--- config.mk ---
export PLATFORM = asap7
export DESIGN_NAME = nw_cell_ctrl
export DESIGN_NICKNAME = d
export VERILOG_FILES = /design/src/rtl/nw_cell_ctrl.sv
export SDC_FILE = /design/constraint.sdc
export NUM_CORES = 1
export LEC_CHECK = 0
export ABC_AREA = 0
export BUFFER_PORTS_ARGS = -buffer_cell BUFx2_ASAP7_75t_R
export CORE_MARGIN = 1
export CORE_UTILIZATION = 41
export CORNER = TC
export CTS_CLUSTER_DIAMETER = 8
export DETAILED_ROUTE_END_ITERATION = 6
export SKIP_LAST_GASP = 1
export SLEW_MARGIN = 20
export SYNTH_ARGS = -nofsm -noshare
export SYNTH_HDL_FRONTEND = slang
export SYNTH_SLANG_ARGS = --single-unit
--- constraint.sdc ---
# times in ps, capacitances in fF
create_clock -name clk -period 1340 [get_ports clk]
set_input_delay 402 -clock clk [delete_from_list [all_inputs] [get_ports clk]]
set_output_delay 402 -clock clk [all_outputs]
set_load 1 [all_outputs]
--- src/rtl/nw_cell_ctrl.sv ---
// nw_cell_ctrl: Needleman-Wunsch fill sequencer/scorer; define SCORE_SAT_EN to clamp sums instead of wrapping
module nw_cell_ctrl #(
    parameter int N = 5,
    parameter logic signed [8:0] MATCH = 9'sd1,
    parameter logic signed [8:0] MISMATCH = -9'sd1,
    parameter logic signed [8:0] GAP = -9'sd2,
    localparam int BitAddr = $clog2(N)
) (
    input  logic               clk,
    input  logic               rst,
    input  logic               start,
    input  logic [1:0]         seq_a,
    input  logic [1:0]         seq_b,
    input  logic               signal,
    input  logic signed [8:0]  diag,
    input  logic signed [8:0]  up,
    input  logic signed [8:0]  left,
    output logic               en_read,
    output logic               en_ins,
    output logic               we,
    output logic [BitAddr:0]   i,
    output logic [BitAddr:0]   j,
    output logic signed [8:0]  max,
    output logic [1:0]         dir,
    output logic               dir_valid,
    output logic               busy,
    output logic               done
);
    typedef enum logic [2:0] {IDLE, READ, CALC, WRITE, NEXT, DONE} state_t;
    localparam logic [BitAddr:0] LAST = (BitAddr + 1)'(N - 1);
    state_t state, nxt;
    logic signed [8:0] diag_q, up_q, left_q, d, u, l, mx;
    logic match_q;
    logic [1:0] dr;
    function automatic logic signed [9:0] ext(input logic signed [8:0] x);
        ext = {x[8], x};
    endfunction
    function automatic logic signed [8:0] fit(input logic signed [9:0] s);
`ifdef SCORE_SAT_EN
        fit = s > 10'sd255 ? 9'sd255 : s < -10'sd256 ? 9'h100 : s[8:0];
`else
        fit = s[8:0];
`endif
    endfunction
    always_comb begin
        d = fit(ext(diag_q) + ext(match_q ? MATCH : MISMATCH));
        u = fit(ext(up_q) + ext(GAP));
        l = fit(ext(left_q) + ext(GAP));
        dr = (d >= u && d >= l) ? 2'b00 : (u >= l) ? 2'b01 : 2'b10;
        mx = dr == 2'b00 ? d : dr == 2'b01 ? u : l;
    end
    always_comb begin
        nxt = state;
        case (state)
            IDLE:    nxt = start ? READ : IDLE;
            READ:    nxt = signal ? CALC : READ;
            CALC:    nxt = WRITE;
            WRITE:   nxt = NEXT;
            NEXT:    nxt = (i == LAST && j == LAST) ? DONE : READ;
            default: nxt = IDLE;
        endcase
    end
    always_ff @(posedge clk) begin
        if (!rst) begin
            state     <= IDLE;
            en_read   <= 1'b0;
            en_ins    <= 1'b0;
            we        <= 1'b0;
            dir_valid <= 1'b0;
            busy      <= 1'b0;
            done      <= 1'b0;
            i         <= '0;
            j         <= '0;
            max       <= '0;
            dir       <= 2'b00;
            diag_q    <= '0;
            up_q      <= '0;
            left_q    <= '0;
            match_q   <= 1'b0;
        end else begin
            state     <= nxt;
            en_read   <= nxt == READ;
            en_ins    <= nxt == WRITE;
            we        <= nxt == WRITE;
            dir_valid <= nxt == WRITE;
            busy      <= nxt != IDLE;
            done      <= nxt == DONE;
            if (state == READ && signal) begin
                diag_q  <= diag;
                up_q    <= up;
                left_q  <= left;
                match_q <= seq_a == seq_b;
            end
            if (state == CALC) begin
                max <= mx;
                dir <= dr;
            end
            if (state == IDLE) begin
                i <= '0;
                j <= '0;
            end else if (state == NEXT && nxt == READ) begin
                j <= j == LAST ? '0 : j + 1'b1;
                i <= j == LAST ? i + 1'b1 : i;
            end
        end
    end
endmodule
==> results of run 1 <==
[cell usage after synthesis, types with 2 or more instances]
cell type / n / area share, %
DFFHQNx1: 54 / 30
INVx1: 44 / 3.7
NAND2x1: 33 / 5.5
OA211x2: 29 / 6.5
AND2x2: 24 / 4.0
AO21x1: 24 / 4.0
AND3x1: 22 / 3.7
XNOR2x2: 20 / 6.1
BUFx2: 18 / 2.5
NOR2x1: 15 / 2.5
OA21x2: 14 / 2.7
OR2x2: 13 / 2.2
AO32x1: 10 / 2.2
MAJx2: 10 / 2.5
OR3x1: 10 / 1.7
AND4x1: 8 / 1.6
XOR2x2: 7 / 2.2
OAI21x1: 6 / 1.3
OAI22x1: 5 / 1.4
AOI21x1: 4 / 0.89
BUFx6f: 4 / 1.1
OR4x1: 4 / 0.78
AND5x1: 3 / 0.67
NAND3x1: 3 / 0.92
XNOR2x1: 3 / 1.0
AO221x1: 2 / 0.56
AO22x1: 2 / 0.50
AO31x2: 2 / 0.89
AOI211x1: 2 / 0.67
BUFx4f: 2 / 0.45
OA222x2: 2 / 0.67
OA33x2: 2 / 0.56
[logic make-up after synthesis]
logic type / count (synthesis)
AND/OR/NAND/NOR: 140
AO/OA/AOI/OAI: 107
buffers and inverters: 71
flip-flops: 54
XOR/XNOR: 31
adder cells (fa/ha/maj): 11
[flip-flops by register name, indices dropped and copies added, names as in the netlist, 2 cells and up]
| name | flops |
|---|---|
| i | 4 |
| max | 9 |
| up_q | 9 |
| dir | 2 |
| state | 3 |
| j | 4 |
| diag_q | 9 |
| left_q | 9 |
[worst paths after layout]
path              cells past startpoint  startpoint      to
setup / recovery                      7      signal    busy
hold / removal                        2      max[8]  max[8]
hold reg to reg                       2      max[8]  max[8]
setup reg to reg                     11     match_q  max[1]
[critical path, cell delays in order]
cell    delay (ps)
BUFx2           15
INVx1            7
OR4x1           37
BUFx3           47
INVx1           73
OA21x2          38
OR3x1           16
[per-stage QoR]
step | std cells | power (µW)
floorplan | 414 | 141
CTS | 538 | 170
global route | 538 | 176
detailed placement | 530 | 146
global placement | 530 | 145
finish | 538 | 169
[final cells by class]
class / instances / area [µm²]
fillers: 712 / 66.8
multi-input cells: 289 / 32.0
flip-flops and latches: 54 / 15.7
repair buffers: 60 / 4.39
well taps: 82 / 2.39
inverters: 45 / 1.98
clock buffers: 6 / 0.627
clock inverters: 2 / 0.394
[cells in the final DEF (no fill, tap or decap), types with 2 or more instances in the layout]
| master | n |
|---|---|
| AO21x1 | 24 |
| OR2x2 | 13 |
| BUFx2 | 59 |
| MAJx2 | 10 |
| OA21x2 | 14 |
| NOR2x1 | 15 |
| AND2x2 | 24 |
| OR4x1 | 4 |
| AND4x1 | 8 |
| NAND3x1 | 3 |
| XNOR2x2 | 20 |
| DFFHQNx1 | 54 |
| AO221x1 | 2 |
| OAI22x1 | 5 |
| BUFx4 | 5 |
| OA33x2 | 2 |
| OR3x1 | 10 |
| AO32x1 | 10 |
| AND3x1 | 22 |
| OA211x2 | 29 |
| AO22x1 | 2 |
| NAND2x1 | 33 |
| AOI21x1 | 4 |
| AOI211x1 | 2 |
| XOR2x2 | 7 |
| XNOR2x1 | 3 |
| OAI21x1 | 6 |
| OA222x2 | 2 |
| AND5x1 | 3 |
| AO31x2 | 2 |
| INVx1 | 44 |
[routing by layer]
| layer | track usage (%) | part of all wire (%) |
|---|---|---|
| M6 | 0 | 0 |
| M2 | 17.7 | 47 |
| M7 | 0 | 0 |
| M4 | 2.53 | 7.2 |
| M3 | 11.9 | 43 |
| M5 | 1.95 | 2.8 |
[power by group]
part | internal [µW] | switching [µW] | total, µW
Clock | 9.07 | 16.3 | 25.4
Sequential | 53.6 | 4.23 | 57.9
Combinational | 42.5 | 43.3 | 85.9
Total | 105 | 63.9 | 169
==> impl_results.md, run 1 <==
* Min Tclk post-route at 616 ps
* Power Density at 2940 nW/µm²
* Vias in the first global route at 3,346
* Worst hold slack at 68.0 ps
* H-Tree Depth at 2
* CTS max path bufs at 2
* First DRT Iteration DRCs at 91
* Design area at 57.5 µm²
* Post-synthesis xor/xnor area fraction at 9.64%
* Hold Crit Class: reg -> reg
* Top_reg_cell synth: DFFHQNx1
* DPL Wire Length at 759 µm
* Post-synthesis register bit count at 54
* Port-buffer cells at 59
* CP startpoint kind: input pin
* # nets final at 491
* Worst-path fanout max at 50
* Drt total wl at 995 µm
* Routed length per instance at 1.85 µm
* Outcome: finished, final reports clean
* RSZ-0062 raised after global routing: no
* R2r setup slk at 741 ps
* M4 WL post-DR at 72 µm
* Hold_buf cts at 0
* Place WS at 663 ps
* Ys async rst share at 0%
* Least-Margin Pin Slew at 164 ps
* Yosys synthesis warning count at 1
* CP Capture Type: flip-flop
* Final worst path period share at 45.9%
* Area Growth Syn to Fin at 10.2%
* Total die area at 176 µm²
* Leakage at 0.0502 µW
* First-pass GRT wire length at 1600 µm
* Vias at 3,710
* Cell area after synthesis at 52.2 µm²
* Fin Clk Skew at 4.02 ps
* Final Worst Setup Slack at 724 ps
* Slew HR at 48.6%
* Simple-Gate Fraction of Synth Area at 24.8%
* Critical Path AT at 665 ps
* Avg Inst Size Synth at 0.126 µm²
* Remaining antenna violation count at 0
* Max Freq at 1620 MHz
* Adder-Cell Fraction of Synth Area at 2.91%
* Setup TNS Final at 0 ps
* Clock buffers created by TritonCTS at 5
* Largest family of logic cells by synthesized area: simple AND/OR/NAND/NOR gates
* Count of final hold-check violations at 0
* Sequential share of the synthesized area at 30.2%
* CTS tree: built
* Final setup vio count at 0
* Clk slew on worst S/H paths at 31 ps
* # Max-Cap Violations at 0
* Final Max Tran Viols at 0
* GR Overflow Total at 0
* Initial Utilization at 42.0%
* Core area at 124 µm²
* Core Util, Final at 46.2%
* Tot GR Track Use at 6.89%
* Clock sink count at 54
* Die width at 13.3 µm
* Number of buffers inserted by post-CTS setup repair at 0
* Avg Vias per Cell at 6.90
* Die Span Y at 13.3 µm
* Post-Syn Nets at 450
* Placer Congestion at 0.608
* Pre-antenna DRT Iters at 2
* Clock Latency Late Sink at 62 ps
* DR WL M3 at 423 µm
* Placement Rows at 41
* Boundary Pins at 60
* Clock root buffer: BUFx4
* N_diodes at 0
* M2 wire length at 472 µm
* Dpl cell area at 56.5 µm²
* Detailed-route DRC error count at 0
* Post-synthesis cell count at 414
* Ratio of cells with drive above 1 in the final layout at 43.2%
* Critical path type: in -> reg
* Cts repair resizes at 0
* Synth unique cells at 45
* Largest net degree at the start of global routing at 51
* CP Data Required Time at 1389 ps
* Worst VDD drop at 1100 µV
* Compound-cell area share of the yosys netlist at 23.9%
Power figures use the tool's default switching activity.
==> run 2: changes to the inputs <==
--- a/config.mk
+++ b/config.mk
@@ -5,7 +5,7 @@
 export SDC_FILE = /design/constraint.sdc
 export NUM_CORES = 1
 export LEC_CHECK = 0
-export ABC_AREA = 0
+export ABC_AREA = 1
 export BUFFER_PORTS_ARGS = -buffer_cell BUFx2_ASAP7_75t_R
 export CORE_MARGIN = 1
 export CORE_UTILIZATION = 41
==> constraint.sdc (replaced) <==
# times in ps, capacitances in fF
create_clock -name clk -period 520 [get_ports clk]
set_input_delay 156 -clock clk [delete_from_list [all_inputs] [get_ports clk]]
set_output_delay 156 -clock clk [all_outputs]
set_load 1 [all_outputs]
==> run 2 against run 1 <==
Utilization rose by 1.1 points. Sequential share of layout area fell by 3.3 points. Clock power rose to 3.3 times the previous value. Count of clock-buffer cells in the layout did not move. Largest power group unchanged. Sequential power rose to 2.5 times the previous value. Sequential cell count did not move.
==> impl_results.md, run 2 <==
* N_diodes at 0 (unchanged)
* First-pass GRT wire length at 1830 µm (+14%)
* Avg Inst Size Synth at 0.118 µm² (-6.5%)
* Drt total wl at 1100 µm (+10%)
* Placement Rows at 43 (+4.9%)
* Placer Congestion at 0.576 (-5.2%)
* Pre-antenna DRT Iters at 4 (+2)
* Worst-path fanout max at 16 (-68%)
* Tot Pwr at 544 µW (+220%)
* DPL Wire Length at 909 µm (+20%)
* Setup crit end: max[0]
* Place WS at 60.4 ps (-603 ps)
* CTS tree: built
* Avg Vias per Cell at 6.36 (-7.8%)
* GR Overflow Total at 0 (unchanged)
* Final Worst Setup Slack at 55.7 ps (-669 ps)
* CP startpoint kind: flip-flop
* Die Span Y at 13.9 µm (+5.0%)
* Final worst path period share at 89.3%
* Worst hold slack at 51.9 ps (-16.0 ps)
* Largest net degree at the start of global routing at 40 (-22%)
* Critical Path AT at 523 ps (-142 ps)
* Clock sink count at 54 (unchanged)
* Simple-Gate Fraction of Synth Area at 26.5% (+1.7 points)
* Top_reg_cell synth: DFFHQNx1
* Vias at 4,038 (+8.8%)
* Final Non-Filler Cells at 635 (+18%)
* Area leader, netlist: DFFHQNx1
* Most frequent cell after synthesis: INVx1
* RSZ-0062 raised after global routing: no
* Largest family of logic cells by synthesized area: compound AO/OA/AOI/OAI gates
* Power Density at 8330 nW/µm² (+180%)
* Clock buffers created by TritonCTS at 5 (unchanged)
* Final Max Tran Viols at 0 (unchanged)
* Sequential share of the synthesized area at 26.9% (-3.2 points)
* R2R depth at 15 (+4)
* Routed length per instance at 1.73 µm (-6.5%)
* Footprint of the multi-input gates at 37.3 µm² (+17%)
* Post-synthesis xor/xnor area fraction at 8.53% (-1.1 points)
* CTS max path bufs at 2 (unchanged)
* Vias in the first global route at 3,818 (+14%)
* Core area at 138 µm² (+11%)
* H-Tree Depth at 2 (unchanged)
* Dpl cells at 627 (+18%)
* Ratio of cells with drive above 1 in the final layout at 34.8% (-8.4 points)
* Pint at 300 µW (+190%)
* Hold Crit Class: reg -> reg
* Cell area after synthesis at 58.5 µm² (+12%)
* Fillers at 772 (+8.4%)
* Post-synthesis register bit count at 54 (unchanged)
* Commonest non-fill, non-tap cell in the layout: INVx1
* Adder-Cell Fraction of Synth Area at 1.92% (-0.99 points)
* Clock root buffer: BUFx4
* R2r endpoint: max[0]
* Clock share of power at 15.3% (+0.3 points)
* Critical path type: reg -> reg
* Least-Margin Pin Slew at 123 ps (-41.7 ps)
* Reg2reg start: match_q
* Synth unique cells at 34 (-24%)
* Top cells by area, synth: DFFHQNx1, NAND2x1, OAI21x1, NOR2x1, OA21x2
* Commonest cells after routing, fill and taps aside: INVx1, BUFx2, NAND2x1, DFFHQNx1, NOR2x1
* Outcome: finished, final reports clean
* Post-synthesis cell count at 496 (+20%)
* Ys async rst share at 0% (unchanged)
* Synth top area share at 26.9% (-3.2 points)
* Sw Ratio at 44.8% (+7.0 points)
* Total die area at 194 µm² (+10%)
* Final setup vio count at 0 (unchanged)
* Count of final hold-check violations at 0 (unchanged)
* Max Freq at 2150 MHz
* CP Capture Type: flip-flop
* First DRT Iteration DRCs at 31 (-66%)
* # nets final at 584 (+19%)
* Synth top cells by count: INVx1, NAND2x1, DFFHQNx1, NOR2x1
* Boundary Pins at 60 (unchanged)
* Min Tclk post-route at 464 ps
* Hold path start: i[3]
* Port-buffer cells at 59 (unchanged)
* Number of buffers inserted by post-CTS setup repair at 0 (unchanged)
* Setup TNS Final at 0 ps (unchanged)
* Remaining antenna violation count at 0 (unchanged)
* Yosys synthesis warning count at 1 (unchanged)
* Combinational power share at 58.0% (+7.2 points)
* Hold_buf cts at 0 (unchanged)
* # Max-Cap Violations at 0 (unchanged)
* Post-Syn Nets at 532 (+18%)
* Seq pwr share at 26.8% (-7.4 points)
* Clk slew on worst S/H paths at 33 ps (+2 ps)
* Tot GR Track Use at 7.23% (+0.34 points)
* Cts repair resizes at 0 (unchanged)
* Fin Clk Skew at 5.65 ps (+1.63 ps)
* R2r setup slk at 56 ps (-686 ps)
* Area Growth Syn to Fin at 11.7%
* Switch Pwr at 244 µW (+280%)
* CP Data Required Time at 578 ps (-811 ps)
* Detailed-route DRC error count at 0 (unchanged)
* Worst VDD drop at 2090 µV (+90%)
* Initial Utilization at 42.4% (+0.41 points)
* Clock Latency Late Sink at 62 ps (about the same)
* Leakage at 0.0561 µW (+12%)
* Compound-cell area share of the yosys netlist at 26.9% (+3.0 points)
* Die width at 13.9 µm (+5.0%)
* Crit. Startpoint: match_q
* Slew HR at 61.6% (+13 points)
* Sequential cell area at 15.7 µm² (unchanged)
[run 2: power by group through the flow]
stage | sequential, µW | clock, µW | combinational (µW)
finish | 146 | 83.0 | 315
global route | 147 | 87.5 | 332
CTS | 146 | 84.3 | 317
detailed placement | 151 | 0 | 316
global placement | 151 | 0 | 314
floorplan | 149 | 0 | 283
[run 2: kinds of logic after synthesis]
family / count (synthesis)
simple gates: 159
compound gates: 142
buf+inv: 102
flops: 54
xor+xnor: 31
fa+ha+maj: 8
[run 2: worst max-delay path, cell delays in order, from the launching register on]
cell	delay (ps)
DFFHQNx1	63
BUFx3	43
XNOR2x2	59
INVx2	24
NOR2x1	20
AOI22x1	20
OAI21x1	17
XNOR2x1	32
NOR2x1	21
INVx1	12
NAND2x1	16
OAI21x1	21
OAI21x1	49
NOR2x1	25
OAI21x1	18
OAI21x1	13
[run 2: worst min path at each step]
stage	end	cells past startpoint	slack (ps)
2_1_floorplan	i[3]	1	51
3_3_place_gp	i[3]	1	53
3_5_place_dp	i[3]	1	54
4_1_cts	i[3]	1	53
5_1_grt	i[3]	1	56
6_report	i[3]	1	52
[run 2: cell type report]
class                   count  area share, %
well taps                  86           3.84
flip-flops and latches     54           24.1
inverters                  84           5.71
clock buffers               6           1.45
repair buffers             63           7.12
multi-input cells         340           57.1
clock inverters             2          0.647
[run 2: metal layers]
layer	part of all wire (%)	global-route usage [%]	wire, µm
M5	3.2	1.99	35
M7	0	0	0
M6	0	0	0
M4	5.6	1.99	61
M2	43	17.0	475
M3	48	14.1	525
[run 2: per-stage QoR]
step           util, %  area (µm²)
2_1_floorplan        -        58.5
3_5_place_dp      46.4        63.9
5_1_grt           47.4        65.3
3_3_place_gp      46.4        63.9
6_report          47.4        65.3
4_1_cts           47.4        65.3
